===== src/rtl/ohc_modulo_alu_pipe_if.sv =====
// ---------------------------------------------------------------------------
// ohc_modulo_alu_pipe_if
// Bundle for one modulo-M channel of the one-hot-coded (OHC) arithmetic unit.
//
// Handshake semantics, used on both sides of the unit:
//   A transfer happens on a rising clock edge where valid & ready are both 1.
//   The producer keeps valid and its payload stable until that transfer.
//   ready never depends combinationally on valid.
//
// Signals
//   in_valid / in_ready : upstream handshake (in_ready driven by the unit)
//   op [1:0]            : 00 a+b, 01 a-b, 10 acc+a, 11 acc:=a
//   a, b [M-1:0]        : one-hot operands (b ignored for ops 10/11)
//   out_valid/out_ready : downstream handshake (out_ready driven downstream)
//   result [M-1:0]      : one-hot result, all zero when err is set
//   err                 : an operand that was checked was not exactly one-hot
//   acc_out [M-1:0]     : current accumulator register
//
// Modports
//   master : the side that supplies operands and consumes results
//   slave  : the arithmetic unit itself
// ---------------------------------------------------------------------------
interface ohc_modulo_alu_pipe_if #(
   parameter int M = 9
);
   logic         in_valid;
   logic         in_ready;
   logic [1:0]   op;
   logic [M-1:0] a;
   logic [M-1:0] b;
   logic         out_valid;
   logic         out_ready;
   logic [M-1:0] result;
   logic         err;
   logic [M-1:0] acc_out;

   modport master (
      output in_valid, op, a, b, out_ready,
      input  in_ready, out_valid, result, err, acc_out
   );

   modport slave (
      input  in_valid, op, a, b, out_ready,
      output in_ready, out_valid, result, err, acc_out
   );
endinterface


===== src/rtl/ohc_modulo_alu_pipe.sv =====
// ---------------------------------------------------------------------------
// ohc_modulo_alu_pipe
// Pipelined one-hot-coded modulo-M arithmetic unit for one RNS channel.
// Supports add, subtract, accumulate and accumulator load, with one-hot
// legality checking and a two-register pipeline behind a valid/ready
// handshake.
//
// Parameters
//   M      : modulus and one-hot code width (M >= 2); bit i set = residue i
//   ACC_EN : 0 turns ops 10/11 into plain adds and pins acc_out at zero
//
// Ports
//   clk : rising-edge clock
//   rst : synchronous, active-high reset
//   bus : ohc_modulo_alu_pipe_if slave modport (operands, results, acc)
//
// Pipeline
//   stage 1 : decoded operand pair (x, y) plus legality flag
//   stage 2 : registered result/err, drives out_valid
//   Occupancy is at most two items; one item per cycle in steady state.
//
// Accumulator
//   Written on the same edge that accepts an op 10/11, so a following
//   accumulate already sees the new value. The result emitted for op 10/11
//   is the value the accumulator took on that edge.
// ---------------------------------------------------------------------------
module ohc_modulo_alu_pipe #(
   parameter int M      = 9,
   parameter bit ACC_EN = 1'b1
) (
   input logic                    clk,
   input logic                    rst,
   ohc_modulo_alu_pipe_if.slave   bus
);

   typedef logic [M-1:0] ohc_t;

   localparam ohc_t ZERO_CODE = ohc_t'(1);

   localparam logic [1:0] OP_ADD  = 2'b00;
   localparam logic [1:0] OP_SUB  = 2'b01;
   localparam logic [1:0] OP_ACC  = 2'b10;
   localparam logic [1:0] OP_LOAD = 2'b11;

   // ------------------------------------------------------------------
   // One-hot arithmetic helpers
   // ------------------------------------------------------------------

   // Modular sum of two one-hot codes: each set bit x[i] contributes y
   // rotated left by i, which places y[(k-i) mod M] at position k.
   function automatic ohc_t ohc_add(input ohc_t x, input ohc_t y);
      ohc_t r;
      r = '0;
      for (int i = 0; i < M; i++) begin
         if (((x >> i) & ohc_t'(1)) != '0) begin
            r = r | ohc_t'((y << i) | (y >> (M - i)));
         end
      end
      return r;
   endfunction

   // Modular negation: residue 0 stays put, residue j maps to M-j, which is
   // a bit reversal of positions 1..M-1.
   function automatic ohc_t ohc_neg(input ohc_t y);
      ohc_t r;
      r = y & ohc_t'(1);
      for (int j = 1; j < M; j++) begin
         if (((y >> (M - j)) & ohc_t'(1)) != '0) begin
            r = r | (ohc_t'(1) << j);
         end
      end
      return r;
   endfunction

   // Exactly one bit set: non-zero and clearing the lowest set bit leaves 0.
   function automatic logic ohc_legal(input ohc_t x);
      return (x != '0) && ((x & (x - ohc_t'(1))) == '0);
   endfunction

   // ------------------------------------------------------------------
   // State
   // ------------------------------------------------------------------
   logic s1_valid;
   ohc_t s1_x;
   ohc_t s1_y;
   logic s1_err;

   logic out_valid_q;
   ohc_t result_q;
   logic err_q;

   ohc_t acc_q;

   // ------------------------------------------------------------------
   // Flow control
   // ------------------------------------------------------------------
   logic s2_load;
   logic s1_load;
   logic in_fire;

   // in_ready is a function of downstream readiness and pipeline occupancy
   // only; it is held low while reset is applied.
   assign s2_load  = !out_valid_q || bus.out_ready;
   assign s1_load  = !s1_valid || s2_load;
   assign in_fire  = bus.in_valid && bus.in_ready;

   // ------------------------------------------------------------------
   // Input decode
   // ------------------------------------------------------------------
   logic [1:0] eff_op;
   logic       a_ok;
   logic       b_ok;
   ohc_t       d_x;
   ohc_t       d_y;
   logic       d_err;
   ohc_t       acc_nxt;
   logic       acc_we;

   always_comb begin
      eff_op  = bus.op;
      d_x     = bus.a;
      d_y     = bus.b;
      d_err   = 1'b0;
      acc_nxt = acc_q;
      acc_we  = 1'b0;

      // Without an accumulator, ops 10/11 degrade to a plain add.
      if (!ACC_EN && bus.op[1]) begin
         eff_op = OP_ADD;
      end

      a_ok = ohc_legal(bus.a);
      b_ok = ohc_legal(bus.b);

      case (eff_op)
         OP_ADD: begin
            d_x   = bus.a;
            d_y   = bus.b;
            d_err = !(a_ok && b_ok);
         end
         OP_SUB: begin
            d_x   = bus.a;
            d_y   = ohc_neg(bus.b);
            d_err = !(a_ok && b_ok);
         end
         OP_ACC: begin
            d_x     = acc_q;
            d_y     = bus.a;
            d_err   = !a_ok;
            acc_nxt = ohc_add(acc_q, bus.a);
         end
         OP_LOAD: begin
            // Adding the zero code makes stage 2 reproduce a unchanged.
            d_x     = bus.a;
            d_y     = ZERO_CODE;
            d_err   = !a_ok;
            acc_nxt = bus.a;
         end
         default: begin
            d_x   = bus.a;
            d_y   = bus.b;
            d_err = 1'b1;
         end
      endcase

      // An illegal operand never disturbs the accumulator.
      acc_we = in_fire && eff_op[1] && !d_err;
   end

   // ------------------------------------------------------------------
   // Registers
   // ------------------------------------------------------------------
   always_ff @(posedge clk) begin
      if (rst) begin
         s1_valid    <= 1'b0;
         s1_x        <= '0;
         s1_y        <= '0;
         s1_err      <= 1'b0;
         out_valid_q <= 1'b0;
         result_q    <= '0;
         err_q       <= 1'b0;
         acc_q       <= ZERO_CODE;
      end else begin
         if (s1_load) begin
            s1_valid <= in_fire;
            if (in_fire) begin
               s1_x   <= d_x;
               s1_y   <= d_y;
               s1_err <= d_err;
            end
         end

         // Stage 2 only advances when its current content is consumed or
         // empty, which keeps result/err stable under backpressure.
         if (s2_load) begin
            out_valid_q <= s1_valid;
            if (s1_valid) begin
               result_q <= s1_err ? '0 : ohc_add(s1_x, s1_y);
               err_q    <= s1_err;
            end
         end

         if (acc_we) begin
            acc_q <= acc_nxt;
         end
      end
   end

   // ------------------------------------------------------------------
   // Outputs
   // ------------------------------------------------------------------
   assign bus.in_ready  = !rst && s1_load;
   assign bus.out_valid = out_valid_q;
   assign bus.result    = result_q;
   assign bus.err       = err_q;
   assign bus.acc_out   = acc_q;

endmodule

===== src/flat_wrapper.sv =====
// flat-port wrapper written by rule: the top's interface ports become plain ports
module ohc_modulo_alu_pipe_flat 
#(
   parameter int M      = 9,
   parameter bit ACC_EN = 1'b1
)
  (clk, rst, bus_in_valid, bus_op, bus_a, bus_b, bus_out_ready, bus_in_ready, bus_out_valid, bus_result, bus_err, bus_acc_out);
  ohc_modulo_alu_pipe_if #(.M(M)) bus_i ();
  input logic clk;
  input logic rst;
  input wire logic [$bits(bus_i.in_valid)-1:0] bus_in_valid;
  input wire logic [$bits(bus_i.op)-1:0] bus_op;
  input wire logic [$bits(bus_i.a)-1:0] bus_a;
  input wire logic [$bits(bus_i.b)-1:0] bus_b;
  input wire logic [$bits(bus_i.out_ready)-1:0] bus_out_ready;
  output wire logic [$bits(bus_i.in_ready)-1:0] bus_in_ready;
  output wire logic [$bits(bus_i.out_valid)-1:0] bus_out_valid;
  output wire logic [$bits(bus_i.result)-1:0] bus_result;
  output wire logic [$bits(bus_i.err)-1:0] bus_err;
  output wire logic [$bits(bus_i.acc_out)-1:0] bus_acc_out;
  assign bus_i.in_valid = bus_in_valid;
  assign bus_i.op = bus_op;
  assign bus_i.a = bus_a;
  assign bus_i.b = bus_b;
  assign bus_i.out_ready = bus_out_ready;
  assign bus_in_ready = bus_i.in_ready;
  assign bus_out_valid = bus_i.out_valid;
  assign bus_result = bus_i.result;
  assign bus_err = bus_i.err;
  assign bus_acc_out = bus_i.acc_out;
  ohc_modulo_alu_pipe #(.M(M), .ACC_EN(ACC_EN)) u_core (.clk(clk), .rst(rst), .bus(bus_i));
endmodule

===== config.mk =====
export PLATFORM = ihp-sg13g2
export DESIGN_NAME = ohc_modulo_alu_pipe_flat
export DESIGN_NICKNAME = d
export VERILOG_FILES = /design/src/rtl/ohc_modulo_alu_pipe_if.sv /design/src/rtl/ohc_modulo_alu_pipe.sv /design/src/flat_wrapper.sv
export SDC_FILE = /design/constraint.sdc
export NUM_CORES = 1
export LEC_CHECK = 0
export ABC_AREA = 1
export BUFFER_PORTS_ARGS = -buffer_cell sg13g2_buf_2
export CORE_UTILIZATION = 55
export CTS_CLUSTER_SIZE = 4
export DETAILED_ROUTE_END_ITERATION = 6
export PLACE_DENSITY = 0.86
export SLEW_MARGIN = 40
export SYNTH_ARGS = -nofsm -noshare
export SYNTH_HDL_FRONTEND = slang
export SYNTH_SLANG_ARGS = --single-unit

===== constraint.sdc =====
create_clock -name clk -period 1.7 [get_ports clk]
set_input_delay 0 -clock clk [delete_from_list [all_inputs] [get_ports clk]]
set_output_delay 0 -clock clk [all_outputs]
set_load 0.01 [all_outputs]

After elaboration in Yosys (flattened, before gate mapping)
Cells that the tools add are included.

word-level totals
  register bits after elaboration = 40
  input port bits = 24
  output and inout port bits = 21
  word-level logic and storage cells = 138

operators by class
  add/subtract/negate cells = 2
  equal/unequal tests = 3
  mux-type cells = 64
  bitwise gates (word level) = 34
  reduce and logical (&&, ||, !) cells = 27

operators with widths
  kind                                              number
  two-way mux 9 bit                                 53
  OR 9 bit                                          16
  one-hot mux 9 bit (2 select lines)                2
  one-hot mux 9 bit (4 select lines)                1
  AND 9 bit                                         2
  logical NOT 9 bit                                 2
  OR 9 x 1 -> 9 bit                                 2
  OR 9 x 2 -> 9 bit                                 2
  OR 9 x 3 -> 9 bit                                 2
  OR 9 x 4 -> 9 bit                                 2
  OR 9 x 5 -> 9 bit                                 2
  OR 9 x 6 -> 9 bit                                 2
  OR 9 x 7 -> 9 bit                                 2
  OR 9 x 8 -> 9 bit                                 2
  nonzero test 9 bit                                2
  subtractor 9 x 1 -> 9 bit, second input constant  2
  two-way mux 8 bit                                 1
  logical AND 1 bit                                 7
  two-way mux 7 bit                                 1
  logical NOT 1 bit                                 6
  two-way mux 6 bit                                 1
  AND reduction 2 bit                               3
  two-way mux 5 bit                                 1
  equality test 2 bit, second input constant        2
  10 further kinds                                  12

Logic depth before layout (Yosys ltp)
Gate-level depths: netlist (run 1).

  depth in word-level cells = 42
  mapped depth = 13
  gate-level depth less buffers = 11

Worst setup path before layout (run 1)
Ideal clock, no wire load.

  path type = flip-flop to flip-flop
  start point = register u_core.out_valid_q, in the netlist u_core.bus.out_valid
  end point = register u_core.acc_q[5], in the netlist u_core.bus.acc_out[5]
  library setup time = 0.121 ns
  arrival time = 0.869 ns
  required time = 1.579 ns
  setup slack = 0.710 ns
  cell stages (with the launch flop) = 11
  period minus slack after synthesis = 0.990 ns
  cell sequence = dfrbpq_1 nand2b_1 nor2_1 nor2_2 nand2_2 nor2_1 nand2_2 buf_8 inv_16 nand2_2 a21oi_2

on the way
  longest elaborated chain between the ends = 8

ends and longest elaborated chain
  item                                  RTL line                    RTL
  start, declared                       ohc_modulo_alu_pipe.sv:88   logic out_valid_q;
  start signal, assigned                ohc_modulo_alu_pipe.sv:196  out_valid_q <= s1_valid;
  logical NOT 1 bit                     ohc_modulo_alu_pipe.sv:103  assign s2_load = !out_valid_q || bus.out_ready;
  logical OR 1 bit                      ohc_modulo_alu_pipe.sv:103
  logical OR 1 bit                      ohc_modulo_alu_pipe.sv:104  assign s1_load = !s1_valid || s2_load;
  logical AND 1 bit                     ohc_modulo_alu_pipe.sv:212  assign bus.in_ready = !rst && s1_load;
  net bus_in_ready                      flat_wrapper.sv:16          output wire logic [$bits(bus_i.in_ready)-1:0] bus_in_ready;
  logical AND 1 bit                     ohc_modulo_alu_pipe.sv:105  assign in_fire = bus.in_valid && bus.in_ready;
  logical AND 1 bit (2 in series)       ohc_modulo_alu_pipe.sv:167  acc_we = in_fire && eff_op[1] && !d_err;
  AND reduction 2 bit (no source line)  --
  end signal, assigned                  ohc_modulo_alu_pipe.sv:204  acc_q <= acc_nxt;
  end, declared                         ohc_modulo_alu_pipe.sv:92   ohc_t acc_q;

The timed path passes the listed nets, and every way through them passes these cells.
A chain may end at the register's enable or synchronous reset.

Final worst setup path (run 1)
  start point = register u_core.out_valid_q, in the netlist u_core.bus.out_valid
  end point = register u_core.acc_q[8], in the netlist u_core.bus.acc_out[8]

on the way
  longest elaborated chain between the ends = 8

ends and longest elaborated chain
  item                                  RTL line
  logical NOT 1 bit                     ohc_modulo_alu_pipe.sv:103
  logical OR 1 bit                      ohc_modulo_alu_pipe.sv:103
  logical OR 1 bit                      ohc_modulo_alu_pipe.sv:104
  logical AND 1 bit                     ohc_modulo_alu_pipe.sv:212
  logical AND 1 bit                     ohc_modulo_alu_pipe.sv:105
  logical AND 1 bit (2 in series)       ohc_modulo_alu_pipe.sv:167
  AND reduction 2 bit (no source line)  --

No other way between the ends.

==> results of run 1 <==
==> stage by stage <==
step,std cells,util,hold slack [ps]
global placement,580,0.6180,176.4
floorplan,538,-,136.3
global route,590,0.6317,1.544
detailed placement,580,0.6180,176.7
CTS,590,0.6317,5.190
finish,590,0.6317,13.20
==> synth_stat cells (all sizes together) <==
| master | instances | area [µm²] |
|---|---|---|
| dfrbpq | 40 | 1960 |
| nor3 | 17 | 161.5 |
| tiehi | 1 | 7.258 |
| o21ai | 45 | 408.2 |
| buf | 50 | 569.7 |
| nand2b | 3 | 27.22 |
| nor2b | 6 | 61.69 |
| and2 | 13 | 117.9 |
| nand4 | 10 | 108.9 |
| a221oi | 36 | 522.5 |
| nand2 | 141 | 1074 |
| a21oi | 51 | 511.7 |
| nand3 | 3 | 27.22 |
| a22oi | 2 | 21.70 |
| inv | 41 | 297.6 |
| nor2 | 38 | 293.9 |
| xnor2 | 2 | 29.03 |
==> worst min-delay path, cell delays in order <==
cell,delay [ps]
buf_2,60
nand2_2,80
a21oi_1,70
==> worst max-delay path by stage <==
stage | start | to | slack [ps]
final | u_core.bus.out_valid | u_core.bus.acc_out[8] | 460
after global routing | u_core.bus.out_valid | u_core.s1_y[1] | 360
after CTS | u_core.bus.out_valid | u_core.bus.acc_out[8] | 460
after detailed placement | bus_a[2] | u_core.bus.acc_out[8] | 430
after global placement | bus_a[2] | u_core.bus.acc_out[8] | 500
after floorplan | u_core.bus.out_valid | u_core.bus.acc_out[5] | 710
==> per-layer routing <==
metal / GRT usage / up-vias / routed length [µm]
Metal5: 0 / - / 11
Metal3: 0.1296 / 236 / 5452
Metal1: - / 1849 / -
Metal4: 0.004683 / 2 / 1135
Metal2: 0.2587 / 1640 / 6911
==> cell type report <==
| type | count | share of cell area |
|---|---|---|
| Tie cell | 40 | 0.04264 |
| Clock buffer | 9 | 0.01919 |
| Inverter | 41 | 0.04371 |
| Multi-Input combinational cell | 367 | 0.4944 |
| Sequential cell | 40 | 0.2878 |
| Timing Repair Buffer | 93 | 0.1122 |
==> state kept, by name (all words and copies together) (netlist names) <==
| signal | count |
|---|---|
| u_core.bus.acc_out | 9 |
| u_core.bus.out_valid | 1 |
| u_core.s1_valid | 1 |
| u_core.bus.result | 9 |
| u_core.s1_err | 1 |
| u_core.s1_y | 9 |
| u_core.s1_x | 9 |
| u_core.bus.err | 1 |
==> timing repair <==
action | 4_1_cts | 5_1_grt
setup buffers | 0 | 0
gates resized for setup | 0 | 0
hold endpoints to repair | 3 | 0
hold buffers | 1 | 0
==> power by group <==
| part | internal [mW] | total (mW) | switching [mW] |
|---|---|---|---|
| combinational | 0.0920 | 0.278 | 0.186 |
| sequential | 1.31 | 1.33 | 0.0203 |
| clock | 0.194 | 0.397 | 0.203 |
| total | 1.60 | 2.01 | 0.409 |
==> logic make-up (layout without fill, tap and decap cells) <==
kind of cell,after synthesis,in the layout
AOI/OAI and AO/OA,134,134
DFF,40,40
xor gates and xnor gates,2,2
buffers and inverters,91,143
other,1,40
and+or+nand+nor,231,231
==> results_dict.tcl, run 1 <==
set metrics [dict create \
    r2r_slack_ps 460 \
    crit_slowest_cell "nand2_2" \
    synthesis.area_um2 6200 \
    routed_wl_um 13510 \
    h-tree-depth 3 \
    ys_seq_area_frac 0.3161 \
    hold_viol_final 0 \
    placed_area_um2 6661 \
    drcViolationCount 0 \
    overflow 0 \
    layout_commonest_cell "nand2_1" \
    synthCells 499 \
    clock.fmax_mhz 804.6 \
    crit_path_max_fanout 8 \
    power_mw 2.007 \
    insertion_delay_ps 230 \
    antenna_cells 0 \
    crit_family "simple AND/OR/NAND/NOR gates" \
    r2r.worst_path.cells 9 \
    coreArea_um2 10780 \
    arrival_ps 1340 \
    cp.depth 9 \
    gp_congestion 0.5680 \
    fillers 608 \
    reg2reg_from "u_core.bus.out_valid" \
    fin_crit_sh 0.7311 \
    cts_buffers 9 \
    slew_violations 0 \
    antenna_found_initial 0 \
    fp.dieH_um 141.2 \
    synth-simple-area-share 0.3020 \
    initial_core_util 0.5753 \
    setup_viol 0 \
    syn_to_final_growth_pct 9.804 \
    synth.distinct_cells 29 \
    synth_mux_area_frac 0 \
    ctsLongestPathBuffers 2 \
    startpoint_type "flop" \
    rsz0062_at_grt "no" \
    fin_ws_ps 457.1 \
    drt-initial-drc-count 425 \
    wire_per_inst_um 22.90 \
    regArea_um2 1960 \
    grt_pass1_wl_um 21680 \
    run_status "complete, no violations" \
    worstHoldEndpoint "u_core.s1_valid" \
    synth_comb_area_leader "simple AND/OR/NAND/NOR gates" \
    ir_drop_mv 4.207 \
    hold_depth 3 \
    min_from "bus_in_valid" \
    power_density_nw_per_um2 294.9 \
    fanout_violations 0 \
    multi_input_area_um2 3366 \
    synth_xor_area_frac 0.004683 \
    route.vias.total 3727 \
    setup-tns-final_ps 0 \
    pre_cts_ws_ps 434.0 \
    die_area_um2 19930 \
    finalClockSkew_ps 5.912 \
    max_slew_margin 0.8978 \
    cts_tree "done" \
    cp_cell_sequence "nand2b_1, nor2_1, nor2_2, nand2_2, nor2_1, nand2_2, buf_1, nand2_1, a21oi_2" \
    io_buffers 44 \
    cp.required_ps 1800 \
    synth-compound-area-share 0.2362 \
    taps 0 \
    finalInstanceArea_um2 6808 \
    critPathKind "reg -> reg" \
    clkTransAtPathRegs_ps 40 \
    syn-mean-instance-area_um2 12.42 \
    crit_path_max_incr_delay_ps 230 \
    power_leakage_nw 275.6 \
    layout_common_cells "127 x nand2_1, 48 x buf_1, 45 x o21ai_1" \
    nNetsFinal 616 \
    ant_nets 0 \
    min_path_type "in -> reg" \
    die_w_um 141.2 \
    maxCapViolCount 0 \
    first_pass_iters 5 \
    grt_pass1_vias 3517 \
    cts.sinks 40 \
    root_buffer "buf_4" \
    yosysWarnings 1 \
    drive_above_1_share 0.1508 \
    r2r-end "u_core.bus.acc_out[8]" \
    ys_seq_elements 40 \
    max_slew.worst_pin.slew_ps 256.2 \
    grt_use_total 0.09421 \
    dp_hpwl_um 10540 \
    fin_crit_ps 1243 \
    via_per_inst 6.317 \
    crit_buf_inv 1 \
    num_rows 27 \
    grt_max_degree 9 \
    num_io_pins 45 \
    critPathCaptureType "flop" \
]
No activity file was read; power rests on OpenSTA's default activity.
==> inputs of run 2 (changes only) <==
--- a/config.mk
+++ b/config.mk
@@ -5,12 +5,12 @@
 export SDC_FILE = /design/constraint.sdc
 export NUM_CORES = 1
 export LEC_CHECK = 0
-export ABC_AREA = 1
+export ABC_AREA = 0
 export BUFFER_PORTS_ARGS = -buffer_cell sg13g2_buf_2
 export CORE_UTILIZATION = 55
 export CTS_CLUSTER_SIZE = 4
 export DETAILED_ROUTE_END_ITERATION = 6
-export PLACE_DENSITY = 0.86
+export PLACE_DENSITY = 0.87
 export SLEW_MARGIN = 40
 export SYNTH_ARGS = -nofsm -noshare
 export SYNTH_HDL_FRONTEND = slang
==> constraint.sdc (replaced) <==
create_clock -name clk -period 1.22 [get_ports clk]
set_input_delay 0 -clock clk [delete_from_list [all_inputs] [get_ports clk]]
set_output_delay 0 -clock clk [all_outputs]
set_load 0.01 [all_outputs]
==> run 2 against run 1 <==
Net effect: cell area down 3.5%; largest cell class unchanged; global-route usage increased by 0.30 points; critical endpoint is now u_core.bus.acc_out[0]; synthesized cell count decreased by 20%; setup slack got worse by 450 ps; core utilization is 4.1 points higher; routed wire length fell by 7.3%.
==> results_dict.tcl, run 2 <==
set metrics [dict create \
    max_slew_margin 0.9195 \
    run_status "complete, no violations" \
    setup.worst_path.end "u_core.bus.acc_out[0]" \
    synth_ff_type "dfrbpq_1" \
    nNetsFinal 547 \
    maxCapViolCount 0 \
    power_density_nw_per_um2 413.6 \
    r2r.worst_path.cells 7 \
    finalClockSkew_ps 8.503 \
    io_buffers 44 \
    reg2reg_from "u_core.s1_valid" \
    gp_congestion 0.5203 \
    synthesis.area_um2 5474 \
    cts_buffers 9 \
    startpoint_type "input pin" \
    grt_max_degree 9 \
    drcViolationCount 0 \
    fin_crit_sh 0.9925 \
    coreArea_um2 9765 \
    synth_top_cell_area_share 0.3582 \
    dp.cells 503 \
    rsz0062_at_grt "yes" \
    grt_pass1_wl_um 20280 \
    arrival_ps 1320 \
    root_buffer "buf_4" \
    wire_per_inst_um 24.05 \
    fin_cells 521 \
    placed_area_um2 6320 \
    power_leakage_nw 237.1 \
    h-tree-depth 3 \
    crit_path_max_fanout 8 \
    syn_to_final_growth_pct 20.02 \
    critPathKind "in -> reg" \
    die_w_um 134.8 \
    antenna_found_initial 0 \
    dp_hpwl_um 9728 \
    num_io_pins 45 \
    grt_pass1_vias 3269 \
    startpoint "rst" \
    slew_violations 0 \
    pre_cts_ws_ps -77.99 \
    num_rows 26 \
    drt-initial-drc-count 331 \
    fanout_violations 0 \
    ys_seq_elements 40 \
    fillers 494 \
    initial_core_util 0.5606 \
    clock.fmax_mhz 825.9 \
    max_slew.worst_pin.slew_ps 201.7 \
    r2r-end "u_core.bus.acc_out[0]" \
    clkTransAtPathRegs_ps 40 \
    drive_above_1_share 0.1651 \
    via_per_inst 6.674 \
    synth.distinct_cells 29 \
    cts.sinks 40 \
    fin_crit_ps 1211 \
    first_pass_iters 4 \
    routed_wl_um 12530 \
    setup_viol 0 \
    syn-mean-instance-area_um2 13.69 \
    fp.dieH_um 134.8 \
    ys_seq_area_frac 0.3582 \
    overflow 0 \
    synth_area_leaders "dfrbpq_1 36%, a22oi_1 19%, buf_1 6.4%" \
    ir_drop_mv 5.153 \
    synth_commonest_cells "96 x a22oi_1, 48 x buf_1, 41 x nor2_1" \
    antenna_cells 0 \
    finalInstanceArea_um2 6570 \
    hold_viol_final 0 \
    route.vias.total 3477 \
    layout_commonest_cell "a22oi_1" \
    taps 0 \
    synthCells 400 \
    die_area_um2 18160 \
    cp.required_ps 1330 \
    fin_ws_ps 9.200 \
    insertion_delay_ps 230 \
    synth.most_common_cell "a22oi_1" \
    critPathCaptureType "flop" \
    ctsLongestPathBuffers 2 \
    r2r_slack_ps 20 \
    layout_common_cells "96 x a22oi_1, 65 x buf_1, 51 x buf_2" \
    cts_tree "done" \
    min_path_type "in -> reg" \
    hold_slack_ps 53.18 \
    ant_nets 0 \
    yosysWarnings 1 \
    synth_top_cell_by_area "dfrbpq_1" \
    grt_use_total 0.09724 \
]
-- run 2: cell types whose count changed after synthesis, sizes merged, moves of 11 or more --
cell / before / now
a22oi: 2 / 96
nand2: 141 / 31
nand2b: 3 / 22
a221oi: 36 / 3
nor3: 17 / 6
inv: 41 / 5
o21ai: 45 / 7
-- run 2: report_power, final --
| part | internal [mW] | switching [mW] |
|---|---|---|
| clock network | 0.270 | 0.273 |
| registers | 1.81 | 0.0277 |
| logic | 0.133 | 0.203 |
| total | 2.21 | 0.504 |
-- run 2: kinds of logic after synthesis --
logic type | Yosys count | synth area share
AOI/OAI and AO/OA | 151 | 0.2945
and+or+nand+nor | 141 | 0.2328
buffers and inverters | 55 | 0.07463
DFF | 40 | 0.3582
muxes | 10 | 0.03317
xor gates and xnor gates | 2 | 0.005307
other | 1 | 0.001327
-- run 2: worst min-delay path by stage --
stage | startpoint | endpoint | depth (start not counted)
detailed placement | rst | u_core.bus.err | 2
CTS | bus_out_ready | u_core.s1_valid | 3
global placement | rst | u_core.bus.err | 2
floorplan | bus_in_valid | u_core.s1_valid | 2
global route | bus_op[1] | u_core.s1_err | 4
finish | bus_op[1] | u_core.s1_err | 4
-- run 2: what timing repair did --
item | CTS | global route
setup buffers | 2 | 4
hold endpoints to repair | 4 | 0
pin swaps | 3 | 3
hold buffers | 3 | 0
setup endpoints to repair | 5 | 24
resized for setup | 0 | 8
-- run 2: metrics by stage --
step / power, mW / TNS (ps) / util
4_1_cts: 2.721 / 0 / 0.6670
3_5_place_dp: 2.173 / -533.5 / 0.6472
3_3_place_gp: 2.162 / -7.042 / 0.6472
2_1_floorplan: 2.053 / 0 / -
5_1_grt: 2.828 / -246.0 / 0.6728
6_report: 2.717 / 0 / 0.6728
-- run 2: routing by layer --
metal	routed length, µm	up-vias	track usage
Metal4	951	4	0.0005212
Metal3	5540	219	0.1482
Metal5	18	-	0
Metal2	6019	1538	0.2525
Metal1	-	1716	-
-- run 2: worst max-delay path, cell delays in order --
cell           delay (ps)
dlygate4sd3_1         360
buf_2                 110
nand3b_1              180
a21o_1                170
nor4_2                160
buf_4                 180
nor2b_2               110
o21ai_1                50
-- run 2: area by class of cell --
| class | count | area (µm²) | area share |
|---|---|---|---|
| Clock buffer | 9 | 130.6 | 0.01988 |
| Inverter | 5 | 27.22 | 0.004143 |
| Multi-Input combinational cell | 304 | 3108 | 0.4731 |
| Sequential cell | 40 | 1963 | 0.2988 |
| Tie cell | 40 | 290.3 | 0.04419 |
| Timing Repair Buffer | 123 | 1051 | 0.1599 |
